File: config.mk
export PLATFORM = ihp-sg13g2
export DESIGN_NAME = dmem_arbiter
export DESIGN_NICKNAME = d
export VERILOG_FILES = /design/src/rtl/dmem_arb_pkg.sv /design/src/rtl/rr_arb2.sv /design/src/rtl/dmem_arbiter.sv
export SDC_FILE = /design/constraint.sdc
export NUM_CORES = 1
export LEC_CHECK = 0
export BUFFER_PORTS_ARGS = -buffer_cell sg13g2_buf_2
export CAP_MARGIN = 15
export CORE_MARGIN = 24
export CORE_UTILIZATION = 40
export DETAILED_ROUTE_END_ITERATION = 7
export MAX_ROUTING_LAYER = Metal4
export PLACE_DENSITY = 0.95
export SKIP_CTS_REPAIR_TIMING = 1
export SLEW_MARGIN = 40
export SYNTH_ARGS = -nofsm -noshare
export SYNTH_HDL_FRONTEND = slang
export SYNTH_HIERARCHICAL = 1
export SYNTH_SLANG_ARGS = --single-unit
File: constraint.sdc
create_clock -name clk -period 4.7 [get_ports clk]
set_clock_uncertainty 0.1 [all_clocks]
set_input_delay 0.705 -clock clk [delete_from_list [all_inputs] [get_ports clk]]
set_output_delay 0.705 -clock clk [all_outputs]
set_load 0.005 [all_outputs]
File: src/rtl/dmem_arb_pkg.sv
// Shared types and constants for the data-memory arbiter.
// The FSM state type and the port indices live here so the arbiter and the grant logic agree on them.
package dmem_arb_pkg;

    typedef enum logic {
        IDLE    = 1'b0,
        RD_PEND = 1'b1
    } arb_state_t;

    localparam logic PORT_CPU = 1'b0;
    localparam logic PORT_DBG = 1'b1;

endpackage

File: src/rtl/rr_arb2.sv
// Two-input round-robin grant with a last-grant pointer and a hold input.
// When hold is set, the port named by the pointer wins a conflict and the pointer stays where it is.
module rr_arb2
    import dmem_arb_pkg::*;
(
    input  logic [1:0] i_req,
    input  logic       i_last,
    input  logic       i_hold,
    output logic [1:0] o_gnt,
    output logic       o_next_last
);

    logic w_pick;

    always_comb begin
        o_gnt       = 2'b00;
        o_next_last = i_last;
        w_pick      = i_hold ? i_last : ~i_last;
        if (i_req == 2'b11) begin
            o_gnt = (w_pick == PORT_DBG) ? 2'b10 : 2'b01;
        end else begin
            o_gnt = i_req;
        end
        if (!i_hold && (o_gnt != 2'b00)) begin
            o_next_last = o_gnt[PORT_DBG] ? PORT_DBG : PORT_CPU;
        end
    end

endmodule

File: src/rtl/dmem_arbiter.sv
// CPU / debug-port arbiter in front of a single-port data memory with one-cycle read latency.
// Optional feature: define DMEM_ARB_LOCK_EN to add dbg_lock, which keeps the debug port in front after it wins.
module dmem_arbiter
    import dmem_arb_pkg::*;
#(
    parameter int ADDR_W = 8,
    parameter int DATA_W = 32,
    parameter int CNT_W  = 16
) (
    input  logic              clk,
    input  logic              rst,
`ifdef DMEM_ARB_LOCK_EN
    input  logic              dbg_lock,
`endif
    input  logic              cpu_req,
    input  logic              cpu_we,
    input  logic [ADDR_W-1:0] cpu_addr,
    input  logic [DATA_W-1:0] cpu_wdata,
    output logic              cpu_gnt,
    output logic              cpu_rvalid,
    output logic [DATA_W-1:0] cpu_rdata,
    input  logic              dbg_req,
    input  logic              dbg_we,
    input  logic [ADDR_W-1:0] dbg_addr,
    input  logic [DATA_W-1:0] dbg_wdata,
    output logic              dbg_gnt,
    output logic              dbg_rvalid,
    output logic [DATA_W-1:0] dbg_rdata,
    output logic              mem_en,
    output logic              mem_we,
    output logic [ADDR_W-1:0] mem_addr,
    output logic [DATA_W-1:0] mem_wdata,
    input  logic [DATA_W-1:0] mem_rdata,
    output logic [CNT_W-1:0]  cpu_stall_cnt
);

    logic [1:0]  w_req;
    logic [1:0]  w_gnt;
    logic        w_next_last;
    logic        w_hold;
    logic        w_rvalid;
    arb_state_t  r_state;
    arb_state_t  w_state_next;
    logic        r_owner;
    logic        w_owner_next;
    logic        r_last_gnt;
    logic [CNT_W-1:0] r_stall_cnt;

    // Requests are masked during reset so no grant or memory command escapes.
    assign w_req = rst ? {dbg_req, cpu_req} : 2'b00;

`ifdef DMEM_ARB_LOCK_EN
    logic r_lock_armed;

    assign w_hold = dbg_lock & r_lock_armed;

    always_ff @(posedge clk) begin
        if (!rst) begin
            r_lock_armed <= 1'b0;
        end else begin
            r_lock_armed <= dbg_lock & (r_lock_armed | w_gnt[PORT_DBG]);
        end
    end
`else
    assign w_hold = 1'b0;
`endif

    rr_arb2 u_rr_arb2 (
        .i_req       (w_req),
        .i_last      (r_last_gnt),
        .i_hold      (w_hold),
        .o_gnt       (w_gnt),
        .o_next_last (w_next_last)
    );

    assign cpu_gnt = w_gnt[PORT_CPU];
    assign dbg_gnt = w_gnt[PORT_DBG];

    always_comb begin
        mem_en    = 1'b0;
        mem_we    = 1'b0;
        mem_addr  = '0;
        mem_wdata = '0;
        if (w_gnt[PORT_DBG]) begin
            mem_en    = 1'b1;
            mem_we    = dbg_we;
            mem_addr  = dbg_addr;
            mem_wdata = dbg_wdata;
        end else if (w_gnt[PORT_CPU]) begin
            mem_en    = 1'b1;
            mem_we    = cpu_we;
            mem_addr  = cpu_addr;
            mem_wdata = cpu_wdata;
        end
    end

    // A granted read in either state arms RD_PEND, so back-to-back reads never delay the pending response.
    always_comb begin
        w_state_next = IDLE;
        w_owner_next = r_owner;
        case (r_state)
            IDLE, RD_PEND: begin
                if (mem_en && !mem_we) begin
                    w_state_next = RD_PEND;
                    w_owner_next = w_gnt[PORT_DBG] ? PORT_DBG : PORT_CPU;
                end
            end
            default: w_state_next = IDLE;
        endcase
        w_rvalid   = rst && (r_state == RD_PEND);
        cpu_rvalid = w_rvalid && (r_owner == PORT_CPU);
        dbg_rvalid = w_rvalid && (r_owner == PORT_DBG);
        cpu_rdata  = cpu_rvalid ? mem_rdata : '0;
        dbg_rdata  = dbg_rvalid ? mem_rdata : '0;
    end

    always_ff @(posedge clk) begin
        if (!rst) begin
            r_state     <= IDLE;
            r_owner     <= PORT_CPU;
            r_last_gnt  <= PORT_DBG;
            r_stall_cnt <= '0;
        end else begin
            r_state    <= w_state_next;
            r_owner    <= w_owner_next;
            r_last_gnt <= w_next_last;
            if (cpu_req && !w_gnt[PORT_CPU] && (r_stall_cnt != '1)) begin
                r_stall_cnt <= r_stall_cnt + CNT_W'(1);
            end
        end
    end

    assign cpu_stall_cnt = r_stall_cnt;

endmodule
* Word-level counts from Yosys, hierarchy flattened
Cells that the tools add are included.
Operators by class: multiplexer cells 15, bitwise gates (word level) 1, $add $sub $neg 1, equal/unequal tests 2, reductions and logical operators 9
Operators with widths (count):
- $mux 32 | 4
- $add 16x1->16 const B | 1
- $mux 8 | 2
- $ne 16x16->1 const B | 1
- $logic_and 1x1->1 | 6
- $mux 1 | 6
- $mux 2 | 3
- $eq 2x2->1 const B | 1
- $logic_not 1->1 | 2
- $reduce_bool 2->1 | 1
- $not 1->1 | 1
Storage, ports and cells: flip-flop bits (word level) 19, logic and storage cells 32

* Depth between registers and ports, before layout
Gate-level depths: netlist of the first run.
depth in word-level cells 8, mapped depth 11, depth with buffers taken out 7

* Modules after synthesis
The synthesis of the first run kept the hierarchy.
By module, submodules not included:
- dmem_arbiter | times used 1, cells each 278, area each 3249.8 µm²
- rr_arb2 | times used 1, cells each 9, area each 94.3 µm²

* Least setup slack after synthesis of the first run
Ideal clock, no wire load.
path kind in2out, start point input port rst, end point output port mem_addr[0], setup slack 2138 ps, path buffers 4, cell stages on the path 10, arrival 1757 ps, cell sequence buf_2 -> buf_1 -> and2_1 -> inv_1 -> a21oi_1 -> nor2b_1 -> buf_1 -> buf_1 -> a22oi_1 -> inv_1
On the way: cells in the longest elaborated chain, start to end 5
RTL lines:
- from (decl) | RTL line dmem_arbiter.sv:11 | input logic rst,
- $mux 2 (*) | RTL line dmem_arbiter.sv:50 | assign w_req = rst ? {dbg_req, cpu_req} : 2'b00;
- via w_req[0] | RTL line dmem_arbiter.sv:37 | logic [1:0] w_req;
- $eq 2x2->1 | RTL line rr_arb2.sv:19 | if (i_req == 2'b11) begin
- $mux 2 (*) | RTL line rr_arb2.sv:19
- via cpu_gnt | RTL line dmem_arbiter.sv:19 | output logic cpu_gnt,
- $mux 8 (*) | RTL line dmem_arbiter.sv:89 | end else if (w_gnt[PORT_CPU]) begin
- $mux 8 (*) | RTL line dmem_arbiter.sv:84 | if (w_gnt[PORT_DBG]) begin
- to (decl) | RTL line dmem_arbiter.sv:31 | output logic [ADDR_W-1:0] mem_addr,
Mark *: on every way through the listed nets, which the timed path passes. The rest lies on a longest branch.

* Worst setup path after layout of the first run
start point input port rst, end point output port mem_addr[1]
On the way: cells in the longest elaborated chain, start to end 5
RTL lines (RTL line):
- $mux 2 (*) | dmem_arbiter.sv:50
- via w_req[0] | dmem_arbiter.sv:37
- $eq 2x2->1 | rr_arb2.sv:19
- $mux 2 (*) | rr_arb2.sv:19
- $mux 8 | dmem_arbiter.sv:89
- $mux 8 (*) | dmem_arbiter.sv:84
Marks and branches as above.

==> metrics.md, run 1 <==
| Metric | Value |
|---|---|
| Pre-CTS WS | `approximately 1600 ps` |
| Setup crit end kind | `output pin` |
| Hpwl dp | `between 15000 and 20000 µm` |
| Via Count | `2999` |
| Initial Util | `a little over two fifths` |
| Post-synthesis compound-gate area fraction | `between 10% and 20%` |
| Hold Violations, Final | `0` |
| Worst Hold Class | `flop to flop` |
| Max-fanout violation count | `0` |
| CP Class | `input pin to output pin` |
| Syn Inst Count | `roughly 290` |
| Post-Layout Cell Count | `561` |
| First-pass GRT wire length | `23100 µm` |
| Root Buffer | `buf_4` |
| HP Start | `cpu_stall_cnt[3]$_SDFFE_PN0P_` |
| Vias in the first global route | `approximately 2700` |
| Critical Path Start Type | `input pin` |
| Max_cap viols | `0` |
| Num tapcells | `0` |
| Die X | `roughly 140 µm` |
| Reg-to-Reg Start | `r_last_gnt$_SDFF_PN1_` |
| Top_reg_cell synth | `dfrbpq_1` |
| R2R Setup Slk | `between 3000 and 4000 ps` |
| Required @ worst endpoint | `a little under 4000 ps` |
| Synth area leader | `dfrbpq_1` |
| Count leader, synth | `and2_1` |
| Syn Std Cell Area | `3350 µm²` |
| Ratio of final minimum period to clock period | `67.3%` |
| Routability Congestion | `~0.94` |
| DR WL Metal4 | `around 1200 µm` |
| CTS clock-pin slew for the worst setup and hold paths | `~40 ps` |
| Worst rel slew slack | `88.3%` |
| Ports | `between 200 and 250` |
| Library cells used by synthesis | `28` |
| CTS tree | `done` |
| Seq/Total Area, Yosys | `27.8%` |
| Final Max Slew Viols | `0` |
| Core box area | `a little under 8000 µm²` |
| Detail Route Antenna Nets | `0` |
| Drc violations | `0` |
| Mux cell area share after synthesis | `3.26%` |
| Status | `completed` |
| Final core occ | `between 70 and 80%` |
| H-tree depth | `2` |
| Filler cells | `between 400 and 500` |
| # rows | `23` |
| Leak | `~170 nW` |
| Crit path max fanout | `8` |
| # nets final | `a little under 700` |
| Setup TNS | `0 ps` |
| Peak VDD IR | `~1.1 mV` |
| Initial antenna violation count | `0` |
| Min setup slack post-route | `about 1500 ps` |
| Worst skew pair latency | `190 ps` |
| WP data arrival | `2360 ps` |
| DRT Metal2 WL | `~8000 µm` |
| Worst slew pin tran | `293 ps` |
| Top cells by count, synth | `and2_1 (75), inv_1 (48), a22oi_1 (42), buf_1 (19), dfrbpq_1 (19)` |
| Area Overhead vs Synth | `73.4%` |
| Total Die Area | `roughly 20000 µm²` |
| Top cells by area, synth | `dfrbpq_1 (28%), and2_1 (20%), a22oi_1 (14%), inv_1 (7.8%), buf_1 (4.1%)` |
| XOR/XNOR Fraction of Synth Area | `0.868%` |
| Flops & latches, synth | `19` |
| CTS buffer count | `5` |
| Die H | `around 140 µm` |
| Setup violators final | `0` |
| Power per cell area | `roughly 70 nW/µm²` |
| Post-synthesis simple-gate area fraction | `a little over a third` |
| Ant diodes | `0` |
| Area of the multi-input gates | `approximately 2000 µm²` |
| Power, Total | `0.408 mW` |
| Fmax | `316 MHz` |
| Final WL | `17000 µm` |
| Placed Cells | `around 560` |
| Metal3 wire len | `a little under 8000 µm` |
| Register area | `approximately 930 µm²` |
| Crit path from | `rst` |
| Largest family of logic cells by synthesized area | `simple AND/OR/NAND/NOR gates` |
| Synth warnings | `4` |
| RSZ-0062 raised after global routing | `no` |
| Drt wl/cell | `30.4 µm` |
| Vias per cell | `about 5.3` |
| Minimum clock period after layout | `3160 ps` |
| 1st-pass router iterations | `5` |
| Synth top area share | `27.8%` |
| Total track usage | `15.7%` |
| Largest net degree at the start of global routing | `9` |
| First DRT Iteration DRCs | `a little over 300` |
| Gr ovfl total | `0` |
| Clk sinks | `19` |
| Clk buf depth | `2` |
| Average size of a mapped cell | `between 10 and 15 µm²` |
| PortBufs | `243` |
| Share of layout cells above drive strength 1 | `around 45%` |
## cell families after synthesis
| logic type | Yosys count |
|---|---|
| simple gates | 128 |
| buf+inv | 69 |
| compound gates | 61 |
| flops | 19 |
| mux | 6 |
| xor+xnor | 2 |
| other cells | 2 |
## registers in the layout (all words and copies together), names as in the netlist
signal	cells
cpu_stall_cnt	16
r_state	1
r_owner	1
r_last_gnt	1
## layout make-up
cell class,instances,share of cell area (%)
flip-flops and latches,19,16.0
clock inverters,1,0.0938
repair buffers,268,41.1
tie cells,23,2.88
clock buffers,5,1.25
multi-input cells,197,34.1
inverters,48,4.50
## through the flow
step | instance area, µm² | hold slack, ps
floorplan | 3500 | 193
global placement | 5720 | 205
detailed placement | 5720 | 217
CTS | 5800 | 228
global route | 5800 | 249
finish | 5800 | 227
## final timing paths
check | endpoint | cells after the start
max reg2reg | cpu_stall_cnt[11]$_SDFFE_PN0P_ | 6
min reg2reg | cpu_stall_cnt[3]$_SDFFE_PN0P_ | 1
max | mem_addr[1] | 12
min | cpu_stall_cnt[3]$_SDFFE_PN0P_ | 1
## placed cells by master, fill, tap and decap left out, types with 6 or more instances in the layout
master | Yosys | layout
dfrbpq_1 | 19 | 19
and2_1 | 75 | 75
inv_1 | 48 | 49
a22oi_1 | 42 | 42
o21ai_1 | 7 | 7
tiehi | 1 | 19
buf_2 | 1 | 243
nor2_1 | 8 | 8
mux2_1 | 6 | 6
buf_1 | 19 | 25
nand2_1 | 8 | 8
a21oi_1 | 10 | 10
## critical path, stage by stage
cell and delay (ps):
buf_2 100, and2_1 130, inv_1 40, a21oi_1 140
nor2b_1 220, buf_1 180, buf_1 190, buf_1 200
buf_1 200, a22oi_1 100, inv_1 60, buf_2 90
## per-layer routing
| layer | vias up | global-route usage [%] | part of all wire, % |
|---|---|---|---|
| Metal5 | - | - | 0 |
| Metal4 | 0 | 0.829 | 6.8 |
| Metal3 | 158 | 17.8 | 46 |
| Metal2 | 1346 | 27.7 | 47 |
| Metal1 | 1495 | - | - |
## power by group
group | internal, mW | switching, mW
registers | 0.221 | 0.00156
clock network | 0.0397 | 0.0367
logic | 0.0576 | 0.0515
total | 0.318 | 0.0898
Power figures use the tool's default switching activity.
==> inputs of run 2 (changes only) <==
- ABC_AREA: not set -> 1
- CORE_UTILIZATION: 40 -> 35
- PLACE_DENSITY: 0.95 -> 0.91
- clock period: 4.7 -> 2.9 ns (I/O delays scaled with it)
==> run 2 against run 1 <==
Effect of this change: clock power rose by 63%; hold slack lost 17 ps; non-clock buffer count increased by 1; sequential power is 66% higher; cell area grew 5.4%; cell count grew 17%; critical path depth unchanged; flip-flop and latch count unchanged; combinational power up 97%; sequential share of layout area decreased by 0.82 points; global-route usage shrank 2.0 points; area after synthesis grew 9.1%; largest power group unchanged.
==> metrics.md, run 2 <==
| Metric | Value |
|---|---|
| Fmax | `427 MHz` |
| Design area | `6110 µm² (+5.4%)` |
| Vias in the first global route | `2970 (+11%)` |
| Setup crit end kind | `output pin` |
| Filler cells | `596 (+45%)` |
| Worst slew pin tran | `296 ps (+2.99 ps)` |
| Syn Std Cell Area | `3650 µm² (+9.1%)` |
| Top_reg_cell synth | `dfrbpq_1` |
| Top cells by count, synth | `inv_1 (93), nor2_1 (75), nand2_1 (71), o21ai_1 (44), dfrbpq_1 (19)` |
| Count leader, synth | `inv_1` |
| # nets final | `775 (+14%)` |
| Average size of a mapped cell | `9.63 µm² (-17%)` |
| Worst skew pair latency | `190 ps (about the same)` |
| GRT Metal4 Usage | `0% (-0.83 points)` |
| Cell Chain, Critical Path | `buf_2, nand2_1, inv_1, inv_1, a21oi_1, a21oi_1, nor2_1, buf_1, buf_1, nand2_1, o21ai_1, buf_2` |
| Num tapcells | `0 (unchanged)` |
| Max_cap viols | `0 (unchanged)` |
| Max-fanout violation count | `0 (unchanged)` |
| Drc violations | `0 (unchanged)` |
| DR WL Metal4 | `721 µm (-38%)` |
| Worst Hold Class | `flop to flop` |
| Final Max Slew Viols | `0 (unchanged)` |
| Initial Util | `36.5% (-5.7 points)` |
| Leak | `277 nW (+60%)` |
| Die X | `150 µm (+7.7%)` |
| Vias per cell | `4.90 (-8.3%)` |
| Critical Path Start Type | `input pin` |
| Status | `completed` |
| Crit path buf inv count | `6 (-2)` |
| Setup TNS | `0 ps (unchanged)` |
| Required @ worst endpoint | `2370 ps (-1520 ps)` |
| CTS tree | `done` |
| Synth area leader | `dfrbpq_1` |
| Ant diodes | `0 (unchanged)` |
| Routability Congestion | `0.839 (-11%)` |
| Power per cell area | `116 nW/µm² (+65%)` |
| Max stage delay on crit path | `210 ps (about the same)` |
| Share of layout cells above drive strength 1 | `38.6% (-6.2 points)` |
| Seq/Total Area, Yosys | `25.5% (-2.3 points)` |
| DRT Metal2 WL | `9070 µm (+13%)` |
| CP top delay family | `buffers and inverters` |
| H-tree depth | `2 (unchanged)` |
| Total Die Area | `22500 µm² (+16%)` |
| First DRT Iteration DRCs | `229 (-25%)` |
| Drt wl/cell | `26.3 µm (-13%)` |
| Total track usage | `13.7% (-2.0 points)` |
| RSZ-0062 raised after global routing | `no` |
| GR peak layer | `Metal2` |
| Peak VDD IR | `2.30 mV (+100%)` |
| Library cells used by synthesis | `24 (-14%)` |
| Worst hold margin | `210 ps (-17.4 ps)` |
| Largest net degree at the start of global routing | `9 (unchanged)` |
| Power, Total | `0.708 mW (+73%)` |
| Commonest non-fill, non-tap cell in the layout | `buf_2` |
| GRT Metal3 Usage | `14.2% (-3.6 points)` |
| # rows | `26 (+13%)` |
| Hold Violations, Final | `0 (unchanged)` |
| 1st-pass router iterations | `4 (-1)` |
| Area Overhead vs Synth | `67.4%` |
| Initial antenna violation count | `0 (unchanged)` |
| Ratio of final minimum period to clock period | `80.8%` |
| CTS buffer count | `5 (unchanged)` |
| Synth warnings | `4 (unchanged)` |
| Via Count | `3216 (+7.2%)` |
| Final core occ | `61.1% (-12 points)` |
| First-pass GRT wire length | `23800 µm (+3.1%)` |
| Ports | `244 (unchanged)` |
| Crit path max fanout | `8 (unchanged)` |
| WP data arrival | `1810 ps (-550 ps)` |
| Clk sinks | `19 (unchanged)` |
| Clk buf depth | `2 (unchanged)` |
| Detail Route Antenna Nets | `0 (unchanged)` |
| Flops & latches, synth | `19 (unchanged)` |
| Root Buffer | `buf_4` |
| Most frequent cells in the layout | `buf_2 (243), inv_1 (94), nor2_1 (75)` |
| Metal2 Use GR | `26.8% (-0.89 points)` |
| Setup violators final | `0 (unchanged)` |
| Post-DP Area | `6030 µm² (+5.5%)` |
| Top cells by area, synth | `dfrbpq_1 (25%), nor2_1 (15%), nand2_1 (14%), inv_1 (14%), o21ai_1 (11%)` |
| CTS clock-pin slew for the worst setup and hold paths | `40 ps (about the same)` |
| Slowest stage cell, crit path | `nor2_1` |
| Minimum clock period after layout | `2340 ps` |
| Final WL | `17300 µm (+1.4%)` |
| Max reg flops | `16 (unchanged)` |
| Worst rel slew slack | `88.2% (-0.12 points)` |
| Syn Inst Count | `379 (+32%)` |
| Die H | `150 µm (+7.7%)` |
| Synth top area share | `25.5% (-2.3 points)` |
| CP Class | `input pin to output pin` |
| PortBufs | `243 (unchanged)` |
| Hpwl dp | `15700 µm (+1.1%)` |
| Core box area | `10000 µm² (+26%)` |
| Metal3 wire len | `7490 µm (-4.9%)` |
| Gr ovfl total | `0 (unchanged)` |
## run 2: changes by cell type after synthesis, sizes merged, moves of 4 or more
cell   delta
and2     -74
nor2     +67
nand2    +64
inv      +45
a22oi    -41
o21ai    +37
nand3     +9
a21oi     +6
mux2      -6
xnor2     +5
and3      -4
## run 2: layout make-up
cell class              instances  area (µm²)  share of cell area, %
multi-input cells             247        2040                   33.5
flip-flops and latches         19         931                   15.2
tie cells                      22         160                   2.61
clock buffers                   5        72.6                   1.19
clock inverters                 1        5.44                 0.0890
inverters                      93         506                   8.28
repair buffers                269        2390                   39.2
## run 2: logic make-up after synthesis
kind of cell	after synthesis	synth area share (%)
flops	19	25.5
xor+xnor	6	2.39
buf+inv	111	18.1
simple gates	180	38.3
compound gates	61	15.4
other cells	2	0.398
## run 2: power breakdown
part / switching (mW) / internal (mW) / total [mW]
combinational: 0.110 / 0.105 / 0.215
clock: 0.0603 / 0.0644 / 0.125
sequential: 0.00484 / 0.363 / 0.368
total: 0.175 / 0.532 / 0.708
## run 2: routing by layer
metal | vias up | share of wire (%)
Metal4 | 0 | 4.2
Metal3 | 112 | 43
Metal5 | - | 0
Metal2 | 1428 | 52
Metal1 | 1676 | -
## run 2: metrics by stage
stage | instances | setup slack (ps)
6_report | 656 | 556
5_1_grt | 656 | 429
4_1_cts | 656 | 563
3_5_place_dp | 650 | 567
3_3_place_gp | 650 | 680
2_1_floorplan | 399 | 1000
## run 2: worst register-to-register path, delay by kind of cell (launching register included)
family / cells / stage delay, ps
AND/OR/NAND/NOR: 8 / 1290
AO/OA/AOI/OAI: 1 / 80
flip-flops: 1 / 220
buffers and inverters: 3 / 460
## run 2: final timing paths
check | startpoint | to | slack, ps | cells past startpoint
setup / recovery | rst | mem_wdata[12] | 560 | 12
hold / removal | cpu_stall_cnt[15]$_SDFFE_PN0P_ | cpu_stall_cnt[15]$_SDFFE_PN0P_ | 210 | 2
setup reg to reg | cpu_stall_cnt[1]$_SDFFE_PN0P_ | cpu_stall_cnt[5]$_SDFFE_PN0P_ | 620 | 12
hold reg to reg | cpu_stall_cnt[15]$_SDFFE_PN0P_ | cpu_stall_cnt[15]$_SDFFE_PN0P_ | 210 | 2
==> inputs of run 3 (changes only) <==
- clock period: 2.9 -> 2 ns (I/O delays scaled with it)
==> run 3 against run 2 <==
Effect of this change: clock power increased by 46%; first-iteration DRC count grew 1.7%; core utilization increased by 0.85 points; global-route usage increased by 0.41 points; flip-flop and latch count is the same; largest power group unchanged.
==> metrics.md, run 3 (synthesis results as in run 2) <==
| Metric | Value |
|---|---|
| Status | `completed` |
| Cell Chain, Critical Path | `buf_2, nand2_1, inv_1, inv_1, a21oi_1, nand2_1, nand2_1, inv_1, nor2_1, buf_2, buf_4, nand2_1, o21ai_1, buf_2` |
| Placed Cells | `655 (+0.77%)` |
| Design area | `6200 µm² (+1.4%)` |
| PortBufs | `243 (unchanged)` |
| Ratio of final minimum period to clock period | `between 90% and 100%` |
| Ports | `244 (unchanged)` |
| Logic gate share of total power | `31.0% (+0.6 points)` |
| Minimum clock period after layout | `between 1500 and 2000 ps` |
| Initial antenna violation count | `0 (unchanged)` |
| # nets final | `782 (+0.90%)` |
| Post-DP Area | `6080 µm² (+0.72%)` |
| Post-Layout Cell Count | `663 (+1.1%)` |
| Hpwl dp | `16000 µm (+2.0%)` |
| Die H | `150 µm (unchanged)` |
| Int Pwr | `0.776 mW (+46%)` |
| Worst rel slew slack | `88.6% (+0.39 points)` |
| Core box area | `10000 µm² (unchanged)` |
| Gr ovfl total | `0 (unchanged)` |
| Via Count | `3257 (+1.3%)` |
| Worst reg2reg path depth | `12 (unchanged)` |
| Root Buffer | `buf_4` |
| Drt wl/cell | `26.8 µm (+1.6%)` |
| Pre-CTS WS | `6.76 ps (-560 ps)` |
| Ant diodes | `0 (unchanged)` |
| GRT Metal4 Usage | `0.289% (+0.29 points)` |
| Most Frequent Cell on Critical Path | `nand2_1` |
| Filler cells | `592 (-0.67%)` |
| Vias per cell | `4.91 (+0.21%)` |
| Die X | `150 µm (unchanged)` |
| Total track usage | `14.1% (+0.41 points)` |
| Register area | `931 µm² (unchanged)` |
| Share of layout cells above drive strength 1 | `39.8% (+1.3 points)` |
| First-pass GRT wire length | `24300 µm (+2.2%)` |
| Sw frac | `25.1% (+0.31 points)` |
| Reg power frac | `51.4% (-0.6 points)` |
| Crit path capture | `mem_wdata[26]` |
| Drc violations | `0 (unchanged)` |
| Detail Route Antenna Nets | `0 (unchanged)` |
| Hold Violations, Final | `0 (unchanged)` |
| Clk pwr share | `17.6% (about the same)` |
| Peak VDD IR | `1.84 mV (-20%)` |
| Metal2 Use GR | `28.0% (+1.2 points)` |
| Power per cell area | `167 nW/µm² (+45%)` |
| Final core occ | `62.0% (+0.85 points)` |
| Leak | `275 nW (-0.73%)` |
| Required @ worst endpoint | `1600 ps (-770 ps)` |
| Area Overhead vs Synth | `69.8%` |
| CTS tree | `done` |
| # rows | `26 (unchanged)` |
| CTS clock-pin slew for the worst setup and hold paths | `40 ps (about the same)` |
| Critical Path Start Type | `input pin` |
| Commonest non-fill, non-tap cell in the layout | `buf_2` |
| Num tapcells | `0 (unchanged)` |
| GRT Metal3 Usage | `14.1% (-0.079 points)` |
| Max reg flops | `16 (unchanged)` |
| Max_cap viols | `0 (unchanged)` |
| Final Max Slew Viols | `0 (unchanged)` |
| Fmax | `~540 MHz` |
| Switch Pwr | `0.260 mW (+48%)` |
| Routability Congestion | `0.835 (-0.56%)` |
| WP data arrival | `1460 ps (-350 ps)` |
| Power, Total | `1.04 mW (+47%)` |
| Setup TNS | `0 ps (unchanged)` |
| Crit path from | `rst` |
| Worst slew pin tran | `286 ps (-9.82 ps)` |
| CP Class | `input pin to output pin` |
| Final WL | `17700 µm (+2.7%)` |
| Initial Util | `36.5% (unchanged)` |
| Max-fanout violation count | `0 (unchanged)` |
| RSZ-0062 raised after global routing | `yes` |
| H-tree depth | `2 (unchanged)` |
| Slowest stage cell, crit path | `buf_2` |
| Min setup slack post-route | `138 ps (-417 ps)` |
| Reg-to-Reg Start | `cpu_stall_cnt[1]$_SDFFE_PN0P_` |
| Crit path max fanout | `8 (unchanged)` |
| GR peak layer | `Metal2` |
| Setup violators final | `0 (unchanged)` |
| Area of the multi-input gates | `2050 µm² (+0.27%)` |
| R2R Setup Slk | `200 ps (-420 ps)` |
| RR Endpoint | `cpu_stall_cnt[7]$_SDFFE_PN0P_` |
| Largest net degree at the start of global routing | `9 (unchanged)` |
| Worst hold margin | `200 ps (-10.2 ps)` |
| Most frequent cells in the layout | `buf_2 (251), inv_1 (94), nor2_1 (75)` |
| Clk sinks | `19 (unchanged)` |
| Worst Hold Class | `flop to flop` |
| Clk buf depth | `2 (unchanged)` |
| Vias in the first global route | `3077 (+3.6%)` |
| Worst skew pair latency | `190 ps (about the same)` |
| Max stage delay on crit path | `140 ps (-70 ps)` |
| 1st-pass router iterations | `5 (+1)` |
| Setup crit end kind | `output pin` |
| Total Die Area | `22500 µm² (unchanged)` |
| First DRT Iteration DRCs | `233 (+1.7%)` |
| CTS buffer count | `5 (unchanged)` |
==> run 3: cell count changes in the layout (fill, tap and decap cells not counted), sizes merged <==
cell  change
buf       +7
==> run 3: worst min path at each step <==
stage / start / to / cells after the start
2_1_floorplan: cpu_stall_cnt[15]$_SDFFE_PN0P_ / cpu_stall_cnt[15]$_SDFFE_PN0P_ / 2
3_3_place_gp: cpu_stall_cnt[15]$_SDFFE_PN0P_ / cpu_stall_cnt[15]$_SDFFE_PN0P_ / 2
3_5_place_dp: cpu_stall_cnt[15]$_SDFFE_PN0P_ / cpu_stall_cnt[15]$_SDFFE_PN0P_ / 2
4_1_cts: cpu_stall_cnt[15]$_SDFFE_PN0P_ / cpu_stall_cnt[15]$_SDFFE_PN0P_ / 2
5_1_grt: cpu_stall_cnt[15]$_SDFFE_PN0P_ / cpu_stall_cnt[15]$_SDFFE_PN0P_ / 2
6_report: cpu_stall_cnt[15]$_SDFFE_PN0P_ / cpu_stall_cnt[15]$_SDFFE_PN0P_ / 2
==> run 3: layout make-up <==
cell class,instances,area share (%)
sequential,19,15.0
clock inverter,1,0.0878
clock buffer,5,1.17
tie,22,2.58
multi-input combinational,247,33.1
timing repair buffer,276,39.9
inverter,93,8.17
==> run 3: per-layer routing <==
metal | wire length (µm) | part of all wire, %
Metal2 | 9470 | 53
Metal3 | 7440 | 42
Metal4 | 830 | 4.7
Metal5 | 0 | 0
==> run 3: critical path, delay by kind of cell <==
family                 cells  cell delay, ps
buffers and inverters      7             640
AND/OR/NAND/NOR            5             330
AO/OA/AOI/OAI              2             180
==> run 3: power groups by stage <==
stage | registers (mW) | clock network [mW] | logic, mW
finish | 0.533 | 0.183 | 0.321
global route | 0.534 | 0.206 | 0.354
CTS | 0.533 | 0.188 | 0.315
detailed placement | 0.539 | 0 | 0.314
global placement | 0.539 | 0 | 0.302
floorplan | 0.538 | 0 | 0.118
